[src/rtl/field_merge_scheduler_if.sv]
// Stream bundle between the two encoder output FIFOs, the merge scheduler and the output FIFO.
// master = scheduler side (pops sources, pushes output); slave = FIFO side.
interface field_merge_scheduler_if #(
    parameter int IDX_W = 10
);
    logic             v_empty;
    logic [7:0]       v_data;
    logic [IDX_W-1:0] v_index;
    logic             v_last;
    logic             v_pop;

    logic             r_empty;
    logic [7:0]       r_data;
    logic [IDX_W-1:0] r_index;
    logic             r_last;
    logic             r_pop;

    logic             out_full;
    logic             out_push;
    logic [7:0]       out_data;

    modport master (
        input  v_empty, v_data, v_index, v_last,
        output v_pop,
        input  r_empty, r_data, r_index, r_last,
        output r_pop,
        input  out_full,
        output out_push, out_data
    );

    modport slave (
        output v_empty, v_data, v_index, v_last,
        input  v_pop,
        output r_empty, r_data, r_index, r_last,
        input  r_pop,
        output out_full,
        input  out_push, out_data
    );
endinterface

[src/rtl/field_merge_scheduler.sv]
// Merges varint and raw-data field streams into one byte FIFO in ascending field-index order.
// Optional FIELD_MERGE_TIMEOUT_EN adds a stall timer that skips a missing field index.
//
// state | meaning
// SEL   | waiting for a source head whose index equals next_index
// GNT_V | copying the current varint field, byte per cycle
// GNT_R | copying the current raw-data field, byte per cycle
module field_merge_scheduler #(
    parameter int IDX_W   = 10,
    parameter int CNT_W   = 16,
    parameter int TIMEOUT = 1024
) (
    input  logic                    clock_clk,
    input  logic                    reset_reset_n,
    input  logic                    clr,
    field_merge_scheduler_if.master bus,
    output logic [IDX_W-1:0]        next_index,
    output logic                    busy,
    output logic [CNT_W-1:0]        byte_count,
    output logic                    dup_err
`ifdef FIELD_MERGE_TIMEOUT_EN
    ,
    output logic                    timeout_err
`endif
);

    typedef enum logic [1:0] {
        SEL   = 2'd0,
        GNT_V = 2'd1,
        GNT_R = 2'd2
    } state_t;

    state_t state;
    logic   go;
    logic   vm;
    logic   rm;
    logic   v_xfer;
    logic   r_xfer;
    logic   xfer;
    logic   xfer_last;

    // Nothing moves while reset or clear is asserted, so a clear mid-field drops it cleanly.
    assign go        = reset_reset_n & ~clr;
    assign vm        = ~bus.v_empty & (bus.v_index == next_index);
    assign rm        = ~bus.r_empty & (bus.r_index == next_index);
    assign v_xfer    = go & (state == GNT_V) & ~bus.v_empty & ~bus.out_full;
    assign r_xfer    = go & (state == GNT_R) & ~bus.r_empty & ~bus.out_full;
    assign xfer      = v_xfer | r_xfer;
    assign xfer_last = (v_xfer & bus.v_last) | (r_xfer & bus.r_last);

    assign bus.v_pop    = v_xfer;
    assign bus.r_pop    = r_xfer;
    assign bus.out_push = xfer;
    assign bus.out_data = v_xfer ? bus.v_data : (r_xfer ? bus.r_data : 8'h00);
    assign busy         = reset_reset_n & (state != SEL);

`ifdef FIELD_MERGE_TIMEOUT_EN
    localparam int TW = (TIMEOUT > 1) ? $clog2(TIMEOUT) : 1;
    localparam logic [TW-1:0] STALL_RELOAD = TW'(TIMEOUT - 1);

    logic [TW-1:0]    stall_cnt;
    logic             stalled;
    logic [IDX_W-1:0] min_index;

    assign stalled = (state == SEL) & ~vm & ~rm & (~bus.v_empty | ~bus.r_empty);

    always_comb begin
        min_index = bus.v_index;
        if (bus.v_empty)
            min_index = bus.r_index;
        else if (~bus.r_empty && (bus.r_index < bus.v_index))
            min_index = bus.r_index;
    end
`endif

    always_ff @(posedge clock_clk) begin
        if (!reset_reset_n || clr) begin
            state      <= SEL;
            next_index <= '0;
            byte_count <= '0;
            dup_err    <= 1'b0;
`ifdef FIELD_MERGE_TIMEOUT_EN
            stall_cnt   <= STALL_RELOAD;
            timeout_err <= 1'b0;
`endif
        end else begin
            if (xfer)
                byte_count <= byte_count + CNT_W'(1);
            case (state)
                SEL: begin
                    if (vm) begin
                        state <= GNT_V;
                        if (rm)
                            dup_err <= 1'b1;
                    end else if (rm) begin
                        state <= GNT_R;
                    end
                end
                GNT_V, GNT_R: begin
                    if (xfer_last) begin
                        next_index <= next_index + IDX_W'(1);
                        state      <= SEL;
                    end
                end
                default: state <= SEL;
            endcase
`ifdef FIELD_MERGE_TIMEOUT_EN
            // Down-counter: terminal count on the TIMEOUT-th consecutive stall cycle.
            if ((state == SEL) && (vm || rm)) begin
                stall_cnt <= STALL_RELOAD;
            end else if (stalled) begin
                if (stall_cnt == '0) begin
                    next_index  <= min_index;
                    timeout_err <= 1'b1;
                    stall_cnt   <= STALL_RELOAD;
                end else begin
                    stall_cnt <= stall_cnt - TW'(1);
                end
            end
`endif
        end
    end

endmodule
[src/flat_wrapper.sv]
// flat-port wrapper written by rule: the top's interface ports become plain ports
module field_merge_scheduler_flat 
#(
    parameter int IDX_W   = 10,
    parameter int CNT_W   = 16,
    parameter int TIMEOUT = 1024
)
  (clock_clk, reset_reset_n, clr, next_index, busy, byte_count, dup_err, bus_v_empty, bus_v_data, bus_v_index, bus_v_last, bus_v_pop, bus_r_empty, bus_r_data, bus_r_index, bus_r_last, bus_r_pop, bus_out_full, bus_out_push, bus_out_data);
  field_merge_scheduler_if #(.IDX_W(IDX_W)) bus_i ();
  input  logic clock_clk;
  input  logic reset_reset_n;
  input  logic clr;
  output logic [IDX_W-1:0] next_index;
  output logic busy;
  output logic [CNT_W-1:0] byte_count;
  output logic dup_err;
  input wire logic [$bits(bus_i.v_empty)-1:0] bus_v_empty;
  input wire logic [$bits(bus_i.v_data)-1:0] bus_v_data;
  input wire logic [$bits(bus_i.v_index)-1:0] bus_v_index;
  input wire logic [$bits(bus_i.v_last)-1:0] bus_v_last;
  output wire logic [$bits(bus_i.v_pop)-1:0] bus_v_pop;
  input wire logic [$bits(bus_i.r_empty)-1:0] bus_r_empty;
  input wire logic [$bits(bus_i.r_data)-1:0] bus_r_data;
  input wire logic [$bits(bus_i.r_index)-1:0] bus_r_index;
  input wire logic [$bits(bus_i.r_last)-1:0] bus_r_last;
  output wire logic [$bits(bus_i.r_pop)-1:0] bus_r_pop;
  input wire logic [$bits(bus_i.out_full)-1:0] bus_out_full;
  output wire logic [$bits(bus_i.out_push)-1:0] bus_out_push;
  output wire logic [$bits(bus_i.out_data)-1:0] bus_out_data;
  assign bus_i.v_empty = bus_v_empty;
  assign bus_i.v_data = bus_v_data;
  assign bus_i.v_index = bus_v_index;
  assign bus_i.v_last = bus_v_last;
  assign bus_v_pop = bus_i.v_pop;
  assign bus_i.r_empty = bus_r_empty;
  assign bus_i.r_data = bus_r_data;
  assign bus_i.r_index = bus_r_index;
  assign bus_i.r_last = bus_r_last;
  assign bus_r_pop = bus_i.r_pop;
  assign bus_i.out_full = bus_out_full;
  assign bus_out_push = bus_i.out_push;
  assign bus_out_data = bus_i.out_data;
  field_merge_scheduler #(.IDX_W(IDX_W), .CNT_W(CNT_W), .TIMEOUT(TIMEOUT)) u_core (.clock_clk(clock_clk), .reset_reset_n(reset_reset_n), .clr(clr), .bus(bus_i), .next_index(next_index), .busy(busy), .byte_count(byte_count), .dup_err(dup_err));
endmodule
[config.mk]
export PLATFORM = ihp-sg13g2
export DESIGN_NAME = field_merge_scheduler_flat
export DESIGN_NICKNAME = d
export VERILOG_FILES = /design/src/rtl/field_merge_scheduler_if.sv /design/src/rtl/field_merge_scheduler.sv /design/src/flat_wrapper.sv
export SDC_FILE = /design/constraint.sdc
export NUM_CORES = 1
export LEC_CHECK = 0
export BUFFER_PORTS_ARGS = -buffer_cell sg13g2_buf_2
export CAP_MARGIN = 20
export CORE_AREA = 18 18 126 119
export DETAILED_ROUTE_END_ITERATION = 7
export DIE_AREA = 0 0 144 137
export PLACE_DENSITY = 0.53
export SYNTH_ARGS = -nofsm -noshare
export SYNTH_HDL_FRONTEND = slang
export SYNTH_SLANG_ARGS = --single-unit
[constraint.sdc]
create_clock -name clock_clk -period 1.7 [get_ports clock_clk]
set_clock_uncertainty 0.15 [all_clocks]
set_input_delay 0.34 -clock clock_clk [delete_from_list [all_inputs] [get_ports clock_clk]]
set_output_delay 0.34 -clock clock_clk [all_outputs]
set_load 0.05 [all_outputs]
==> results of run 1 <==
## synth_stat cells, types with 4 or more instances
cell      instances
and2_1            5
a21oi_1          19
dfrbpq_1         29
nand3_1          10
xor2_1           12
o21ai_1          18
buf_1             5
xnor2_1          15
nand2_1          10
a22oi_1           8
nand4_1           7
nand2b_1          8
nor2_1           11
inv_1            15
or3_1            10
and4_1            4
## worst min-delay path: stages, from the launching register on
cell and delay [ps]:
dfrbpq_1 180, nand2_1 40, o21ai_1 40
## worst paths after layout
| path | endpoint | start | slack (ps) | cells after the start |
|---|---|---|---|---|
| max | bus_out_data[5] | bus_out_full | 20 | 8 |
| min reg2reg | u_core.dup_err$_SDFFE_PP0P_ | u_core.dup_err$_SDFFE_PP0P_ | 150 | 2 |
| min | u_core.dup_err$_SDFFE_PP0P_ | u_core.dup_err$_SDFFE_PP0P_ | 150 | 2 |
| max reg2reg | u_core.byte_count[12]$_SDFFE_PP0P_ | u_core.state[0]$_SDFFE_PP0P_ | 260 | 7 |
## what timing repair did
item / CTS / global route
setup buffers: 1 / 5
endpoints found under the setup margin: 8 / 9
gates resized for setup: 9 / 11
endpoints found under the hold margin: 0 / 0
pin swaps: 1 / 5
## layout by cell type (no fill, tap or decap), types with 4 or more instances in the layout
cell	n
buf_4	11
a22oi_1	8
or3_1	10
nand2b_1	7
nand4_1	7
buf_1	16
o21ai_1	18
and4_1	4
a21oi_1	19
xor2_1	12
dfrbpq_1	27
tiehi	29
buf_2	75
nand2_1	10
and2_1	5
buf_8	8
xnor2_1	15
nor2_1	11
inv_1	18
nand3_1	10
## cell type report
class / instances / share of cell area [%]
multi-input cells: 162 / 37.6
flip-flops and latches: 29 / 30.1
repair buffers: 102 / 22.4
tie cells: 29 / 4.45
clock buffers: 9 / 2.76
inverters: 17 / 2.26
clock inverters: 3 / 0.345
## logic make-up (layout without fill, tap and decap cells)
group           Yosys count  in the layout  share of synthesized area (%)
compound gates           49             49                           14.0
xor+xnor                 27             27                           11.5
buf+inv                  26            131                           5.77
flops                    29             29                           41.8
mux                       3              3                           1.60
other cells               1             29                          0.214
simple gates             83             83                           25.1
## flip-flops by register name (all words and copies together), names as in the netlist
register,cells
u_core.byte_count,16
u_core.dup_err,1
u_core.state,2
u_core.next_index,10
## per-stage QoR
stage               TNS, ps  instance area, um2  hold slack, ps
finish                    0                4730             147
floorplan                 0                3600             152
CTS                       0                4590             154
detailed placement        0                4390             142
global placement          0                4390             127
global route           -178                4730             189
## where the power goes
part | total, W | switching (W) | internal [W]
sequential | 0.000922 | 0.00000000770 | 0.000922
clock | 0.000374 | 0.000176 | 0.000198
combinational | 0.0000708 | 0.0000330 | 0.0000377
## metal layers
layer / vias to the layer above / global-route usage [%] / share of wire (%)
Metal1: 1019 / - / -
Metal2: 825 / 14.0 / 51
Metal3: 4 / 10.6 / 49
Metal4: 0 / 0 / 0.16
Metal5: - / 0 / 0
==> flow_metrics.py, run 1 <==
metrics = {
    "clock_tree": {
        "clock_sinks": 29,
        "hold_buffers": 0,
        "path_clk_slew_ps": 40,
        "root_buffer": "buf_4",
        "cts_made_buffers": 9,
        "cts_buffer_depth": 2,
        "clk_latency_ps": 220,
        "tritoncts": "done",
        "ctsHtreeMaxLevel": 3,
    },
    "layout": {
        "layout-drive-gt1-share_pct": 29.3,
        "syn2layout_area_growth_pct": 39.1,
        "final_cells": 351,
        "fillers": 677,
        "insertedDiodeCount": 0,
        "final-seq-area_mm2": 0.00142,
        "multi_input_area_mm2": 0.00178,
        "final_nets": 394,
        "utilization_pct": 44.7,
    },
    "die": {
        "die-area_mm2": 0.0197,
        "io_pins": 83,
        "core_area_mm2": 0.0106,
        "initial_core_util_pct": 32.2,
        "die_w_um": 144,
        "std_cell_rows": 26,
        "die_h_um": 137,
        "num_tap_cells": 0,
    },
    "worst_setup_path": {
        "cpLargestDelayFamily": "simple AND/OR/NAND/NOR gates",
        "required_ps": 1210,
        "cpMaxStageDelayCell": "or4_1",
        "end_kind": "primary output",
        "critPathMaxStageDelay_ps": 300,
        "crit_buf_inv": 5,
        "path_max_fanout": 8,
        "crit_chain": "buf_2, nand2b_1, or4_1, inv_8, buf_16, a22oi_1, inv_1, buf_8",
        "start_kind": "primary input",
        "cp.arrival_ps": 1190,
        "crit_type": "primary input to primary output",
    },
    "timing": {
        "hold_violations": 0,
        "tightest_slew_ps": 318,
        "rsz0062_at_grt": "yes",
        "setup_viol": 0,
        "max-slew-margin-rel_pct": 87.3,
        "fmax_mhz": 595,
        "fin_crit_ps": 1680,
        "post-route-period-util_pct": 98.8,
        "fin_ws_ps": 19.6,
        "drv_fanout": 0,
        "report.final.slew_viol_count": 0,
    },
    "power": {
        "p_leak_nw": 386,
        "ir_drop_mv": 2.82,
        "cellPowerDensity_mw_per_mm2": 289,
        "total_power_w": 0.00137,
    },
    "synthesis": {
        "synth_area_mm2": 0.00340,
        "synth_top_cell_by_area": "dfrbpq_1",
        "synth_top_area_share_pct": 41.8,
        "yosys_warnings": 1,
        "synth-seq-cells": 29,
        "seq_area_frac_synth_pct": 41.8,
        "synth_cells": 218,
        "synth-main-ff-cell": "dfrbpq_1",
        "syn_area_per_cell_um2": 15.6,
        "synth_cell_types": 32,
        "yosys-top-cells-area": "dfrbpq_1 (42%), xnor2_1 (6.4%), xor2_1 (5.1%)",
    },
    "placed_design": {
        "io_buffers": 82,
        "dp_hpwl_um": 6730,
        "numPlacedInstances": 333,
        "gp_congestion": 0.601,
        "post-place-ws_ps": 47.2,
    },
    "global_routing": {
        "grt_max_degree": 9,
        "grt_pass1_wl_um": 13200,
        "first_global_vias": 1950,
        "grt-ovfl-total": 0,
        "grt_usage_pct": 6.07,
        "antenna_found_initial": 0,
    },
    "route": {
        "ant_nets": 0,
        "drc": 0,
        "routed_wl_um": 8530,
        "wl_metal4_um": 14,
        "wl_metal2_um": 4330,
        "wire_per_inst_um": 24.3,
        "avgViaCountPerCell": 5.26,
        "drt_iter0_markers": 77,
        "vias": 1848,
        "metal3WireLength_um": 4180,
        "firstDrtPassIters": 3,
    },
    "worst_hold_path": {
        "hold_path.class": "flip-flop to flip-flop",
    },
    "job": {
        "maxCapViolCount": 0,
    },
    "outcome": {
        "status": "finished, final reports clean",
    },
}
Note: power is estimated with default switching activity, not from simulation.
==> run 2: changes to the inputs <==
CELL_PAD_IN_SITES_DETAIL_PLACEMENT = 1   (was unset)
CELL_PAD_IN_SITES_GLOBAL_PLACEMENT = 1   (was unset)
PLACE_DENSITY = 0.68   (was 0.53)
==> flow_metrics.py, run 2 (synthesis gave the netlist of run 1 again) <==
metrics = {
    "worst_setup_path": {
        "crit-reg2reg-capture": "u_core.byte_count[8]$_SDFFE_PP0P_",
        "cp.arrival_ps": 1180,
        "end_kind": "primary output",
        "cpLargestDelayFamily": "simple AND/OR/NAND/NOR gates",
        "crit_chain": "nand2b_1, or4_1, inv_2, buf_8, a22oi_1, inv_1, buf_8",
        "endpoint": "bus_out_data[3]",
        "cpMostUsedCell": "buf_8",
        "cpMaxStageDelayCell": "or4_1",
        "critical_path_depth": 7,
        "reg2reg_from": "u_core.state[0]$_SDFFE_PP0P_",
        "start_kind": "flip-flop",
        "required_ps": 1210,
        "r2r_slack_ps": 270,
        "crit_type": "flip-flop to primary output",
        "critPathMaxStageDelay_ps": 240,
        "reg2reg_depth": 6,
        "crit_buf_inv": 4,
        "path_max_fanout": 8,
        "crit_start": "u_core.state[0]$_SDFFE_PP0P_",
    },
    "die": {
        "num_tap_cells": 0,
        "die_h_um": 137,
        "core_area_mm2": 0.0106,
        "std_cell_rows": 26,
        "io_pins": 83,
        "initial_core_util_pct": 32.2,
        "die-area_mm2": 0.0197,
        "die_w_um": 144,
    },
    "route": {
        "drc": 0,
        "wire_per_inst_um": 25.9,
        "routed_wl_um": 9150,
        "firstDrtPassIters": 4,
        "avgViaCountPerCell": 5.32,
        "drt_iter0_markers": 91,
        "vias": 1885,
        "ant_nets": 0,
    },
    "power": {
        "switching_power_w": 0.000218,
        "clkPwrFrac_pct": 27.8,
        "cellPowerDensity_mw_per_mm2": 291,
        "ir_drop_mv": 4.53,
        "p_comb_share_pct": 5.3,
        "total_power_w": 0.00138,
        "switching_share_pct": 15.9,
        "p_leak_nw": 356,
        "seq_power_share_pct": 66.9,
        "p_int_w": 0.00116,
    },
    "layout": {
        "mostFrequentLayoutCell": "buf_2",
        "design_area_mm2": 0.00472,
        "insertedDiodeCount": 0,
        "layout-drive-gt1-share_pct": 29.4,
        "regMostFlops": "u_core.byte_count",
        "utilization_pct": 44.7,
        "largest_reg_flops": 16,
        "largest_registers": "u_core.byte_count (16), u_core.next_index (10), u_core.state (2)",
        "syn2layout_area_growth_pct": 39.0,
        "final_nets": 397,
        "final_cell_mix": "buf_2 (76), tiehi (29), dfrbpq_1 (27)",
        "final_cells": 354,
    },
    "timing": {
        "tightest_slew_ps": 374,
        "hold_violations": 0,
        "fmax_mhz": 597,
        "drv_fanout": 0,
        "post-route-period-util_pct": 98.5,
        "max-slew-margin-rel_pct": 85.1,
        "fin_ws_ps": 25.4,
        "setup_viol": 0,
        "rsz0062_at_grt": "yes",
        "report.final.slew_viol_count": 0,
        "fin_crit_ps": 1670,
    },
    "clock_tree": {
        "clk_latency_ps": 230,
        "path_clk_slew_ps": 40,
        "root_buffer": "buf_4",
        "ctsHtreeMaxLevel": 3,
        "clock_sinks": 29,
        "cts_buffer_depth": 2,
        "tritoncts": "done",
        "cts_made_buffers": 9,
    },
    "placed_design": {
        "placed_area_mm2": 0.00441,
        "gp_congestion": 0.560,
        "io_buffers": 82,
        "numPlacedInstances": 335,
        "post-place-ws_ps": 34.5,
        "dp_hpwl_um": 7380,
    },
    "global_routing": {
        "grt_pass1_wl_um": 13800,
        "grt_max_degree": 9,
        "antenna_found_initial": 0,
        "first_global_vias": 2030,
        "grt-ovfl-total": 0,
        "grt_usage_pct": 6.28,
    },
    "job": {
        "maxCapViolCount": 0,
    },
    "outcome": {
        "status": "finished, final reports clean",
    },
    "worst_hold_path": {
        "hold_path.class": "flip-flop to flip-flop",
    },
}
run 2: worst reg2reg max path, stage delays in order (launching register included):
cell and delay, ps:
dfrbpq_2 200, nand2b_1 110, or4_1 240, buf_1 160
a21o_1 200, or3_1 160, a21oi_1 90
run 2: worst min-delay path by stage:
stage	startpoint	to	cells past startpoint
floorplan	u_core.state[1]$_SDFFE_PP0P_	u_core.state[0]$_SDFFE_PP0P_	1
global placement	u_core.dup_err$_SDFFE_PP0P_	u_core.dup_err$_SDFFE_PP0P_	2
detailed placement	u_core.dup_err$_SDFFE_PP0P_	u_core.dup_err$_SDFFE_PP0P_	2
CTS	u_core.dup_err$_SDFFE_PP0P_	u_core.dup_err$_SDFFE_PP0P_	2
global route	u_core.dup_err$_SDFFE_PP0P_	u_core.dup_err$_SDFFE_PP0P_	2
finish	u_core.dup_err$_SDFFE_PP0P_	u_core.dup_err$_SDFFE_PP0P_	2
run 2: repair_timing:
item / 4_1_cts / 5_1_grt
gates resized for setup: 3 / 16
cloned: 0 / 0
hold buffers: 0 / 0
pin swaps: 1 / 4
setup buffers: 1 / 6
endpoints found under the setup margin: 8 / 9
run 2: cell type report:
| class | instances | area, um2 |
|---|---|---|
| multi-input cells | 162 | 1780 |
| clock inverters | 3 | 16.3 |
| fillers | 766 | 5840 |
| clock buffers | 9 | 131 |
| tie cells | 29 | 210 |
| inverters | 17 | 109 |
| repair buffers | 105 | 1050 |
| flip-flops and latches | 29 | 1420 |
run 2: power groups by stage:
stage	registers (W)	logic [W]	clock network, W
floorplan	0.000932	0.0000280	0
global placement	0.000932	0.0000692	0
detailed placement	0.000932	0.0000708	0
CTS	0.000921	0.0000711	0.000395
global route	0.000920	0.0000807	0.000429
finish	0.000922	0.0000725	0.000383
run 2: stage by stage:
| stage | setup TNS [ps] | hold WS (ps) |
|---|---|---|
| 2_1_floorplan | 0 | 152 |
| 3_3_place_gp | 0 | 125 |
| 3_5_place_dp | 0 | 131 |
| 4_1_cts | 0 | 142 |
| 5_1_grt | -196 | 181 |
| 6_report | 0 | 142 |
run 2: per-layer routing:
metal | track usage [%] | vias to the layer above | wire length (um)
Metal4 | 0 | 0 | 81
Metal1 | - | 1024 | -
Metal2 | 16.9 | 847 | 5350
Metal5 | 0 | - | 0
Metal3 | 9.21 | 14 | 3720
==> run 3: changes to the inputs <==
CORE_AREA = 18 18 163 94   (was 18 18 126 119)
DIE_AREA = 0 0 181 112   (was 0 0 144 137)
==> flow_metrics.py, run 3 (synthesis gave the netlist of run 1 again) <==
metrics = {
    "layout": {
        "final_cell_mix": "buf_2 (76), tiehi (29), dfrbpq_1 (28)",
        "largest_registers": "u_core.byte_count (16), u_core.next_index (10), u_core.state (2)",
        "fillers": 767,
        "insertedDiodeCount": 0,
        "syn2layout_area_growth_pct": 40.9,
        "final_nets": 395,
        "mostFrequentLayoutCell": "buf_2",
        "largest_reg_flops": 16,
        "layout-drive-gt1-share_pct": 29.3,
        "regMostFlops": "u_core.byte_count",
    },
    "global_routing": {
        "antenna_found_initial": 0,
        "grt_usage_pct": 6.26,
        "grt_max_degree": 9,
        "first_global_vias": 2003,
        "grt-ovfl-total": 0,
        "grt_pass1_wl_um": 14200,
    },
    "die": {
        "die_h_um": 112,
        "num_tap_cells": 0,
        "die-area_mm2": 0.0203,
        "initial_core_util_pct": 32.8,
        "die_w_um": 181,
        "io_pins": 83,
        "core_area_mm2": 0.0104,
        "std_cell_rows": 19,
    },
    "route": {
        "ant_nets": 0,
        "drt_iter0_markers": 95,
        "drc": 0,
        "vias": 1936,
        "firstDrtPassIters": 4,
        "avgViaCountPerCell": 5.50,
        "routed_wl_um": 9300,
        "wire_per_inst_um": 26.4,
    },
    "timing": {
        "max-slew-margin-rel_pct": 86.8,
        "fin_crit_ps": 1700,
        "report.final.slew_viol_count": 0,
        "post-route-period-util_pct": 99.9,
        "rsz0062_at_grt": "yes",
        "hold_violations": 0,
        "drv_fanout": 0,
        "fmax_mhz": 589,
        "setup_viol": 0,
        "tightest_slew_ps": 332,
        "fin_ws_ps": 1.61,
        "holdWs_ps": 134,
    },
    "job": {
        "maxCapViolCount": 0,
    },
    "worst_hold_path": {
        "hold_path.class": "flip-flop to flip-flop",
    },
    "worst_setup_path": {
        "cp.arrival_ps": 1210,
        "crit_type": "primary input to primary output",
        "r2r_slack_ps": 220,
        "start_kind": "primary input",
        "cpMaxStageDelayCell": "or4_1",
        "path_max_fanout": 8,
        "crit_chain": "buf_2, nand2b_1, or4_1, inv_8, buf_8, a22oi_1, inv_1, buf_8",
        "end_kind": "primary output",
        "required_ps": 1210,
        "cpMostUsedCell": "buf_8",
        "critPathMaxStageDelay_ps": 310,
    },
    "clock_tree": {
        "tritoncts": "done",
        "cts_buffer_depth": 2,
        "cts_made_buffers": 9,
        "clock_sinks": 29,
        "root_buffer": "buf_8",
        "ctsHtreeMaxLevel": 3,
        "clk_latency_ps": 170,
        "path_clk_slew_ps": 20,
        "hold_buffers": 0,
    },
    "placed_design": {
        "io_buffers": 82,
        "gp_congestion": 0.599,
        "dp_hpwl_um": 7330,
        "post-place-ws_ps": -22.3,
    },
    "power": {
        "ir_drop_mv": 4.72,
        "cellPowerDensity_mw_per_mm2": 335,
        "p_leak_nw": 341,
    },
    "outcome": {
        "status": "finished, final reports clean",
    },
}
-- run 3: cell count changes in the layout (fill, tap and decap cells not counted) --
| cell | delta |
|---|---|
| buf_4 | -10 |
| buf_1 | -1 |
| nand2b_2 | +1 |
| buf_8 | +9 |
| dfrbpq_2 | -1 |
| dfrbpq_1 | +1 |
| nand2b_1 | -1 |
-- run 3: area by class of cell --
class	instances	area, um2	area share (%)
timing repair buffer	103	1030	21.6
multi-input combinational	162	1790	37.3
clock buffer	9	212	4.43
clock inverter	3	16.3	0.341
inverter	17	109	2.27
tie	29	210	4.40
sequential	29	1420	29.7
-- run 3: path summary, 6_finish.rpt --
check | start | to | cells past startpoint
worst max-delay path | bus_out_full | bus_out_data[6] | 8
worst min-delay path | u_core.dup_err$_SDFFE_PP0P_ | u_core.dup_err$_SDFFE_PP0P_ | 2
worst max register to register | u_core.state[0]$_SDFFE_PP0P_ | u_core.byte_count[10]$_SDFFE_PP0P_ | 6
worst min register to register | u_core.dup_err$_SDFFE_PP0P_ | u_core.dup_err$_SDFFE_PP0P_ | 2
-- run 3: stage by stage --
stage	setup TNS, ps	power [W]	instance area (um2)	util [%]	cells
after floorplan	0	0.000960	3600	-	246
after global placement	0	0.00100	4390	42.3	335
after detailed placement	-42.9	0.00100	4390	42.3	335
after CTS	0	0.00162	4640	44.7	348
after global routing	-181	0.00166	4790	46.1	352
final	0	0.00160	4790	46.1	352
-- run 3: power by group --
part	internal (W)	switching, W
Clock	0.000393	0.000211
Combinational	0.0000377	0.0000356
Sequential	0.000925	0.00000000689
Total	0.00135	0.000247
-- run 3: critical path, delay by kind of cell --
kind	cells	cell delay, ps
and+or+nand+nor	2	410
AOI/OAI and AO/OA	1	70
buffers and inverters	5	390
-- run 3: routing by layer --
layer,track usage [%],up-vias,routed length [um]
Metal3,9.48,29,3980
Metal2,16.6,879,5210
Metal5,0,-,0
Metal1,-,1028,-
Metal4,0,0,112
-- run 3: repair_timing --
action,in CTS,in global routing
gates resized for setup,2,18
endpoints found under the setup margin,2,8
pin swaps,1,6
setup buffers,1,4
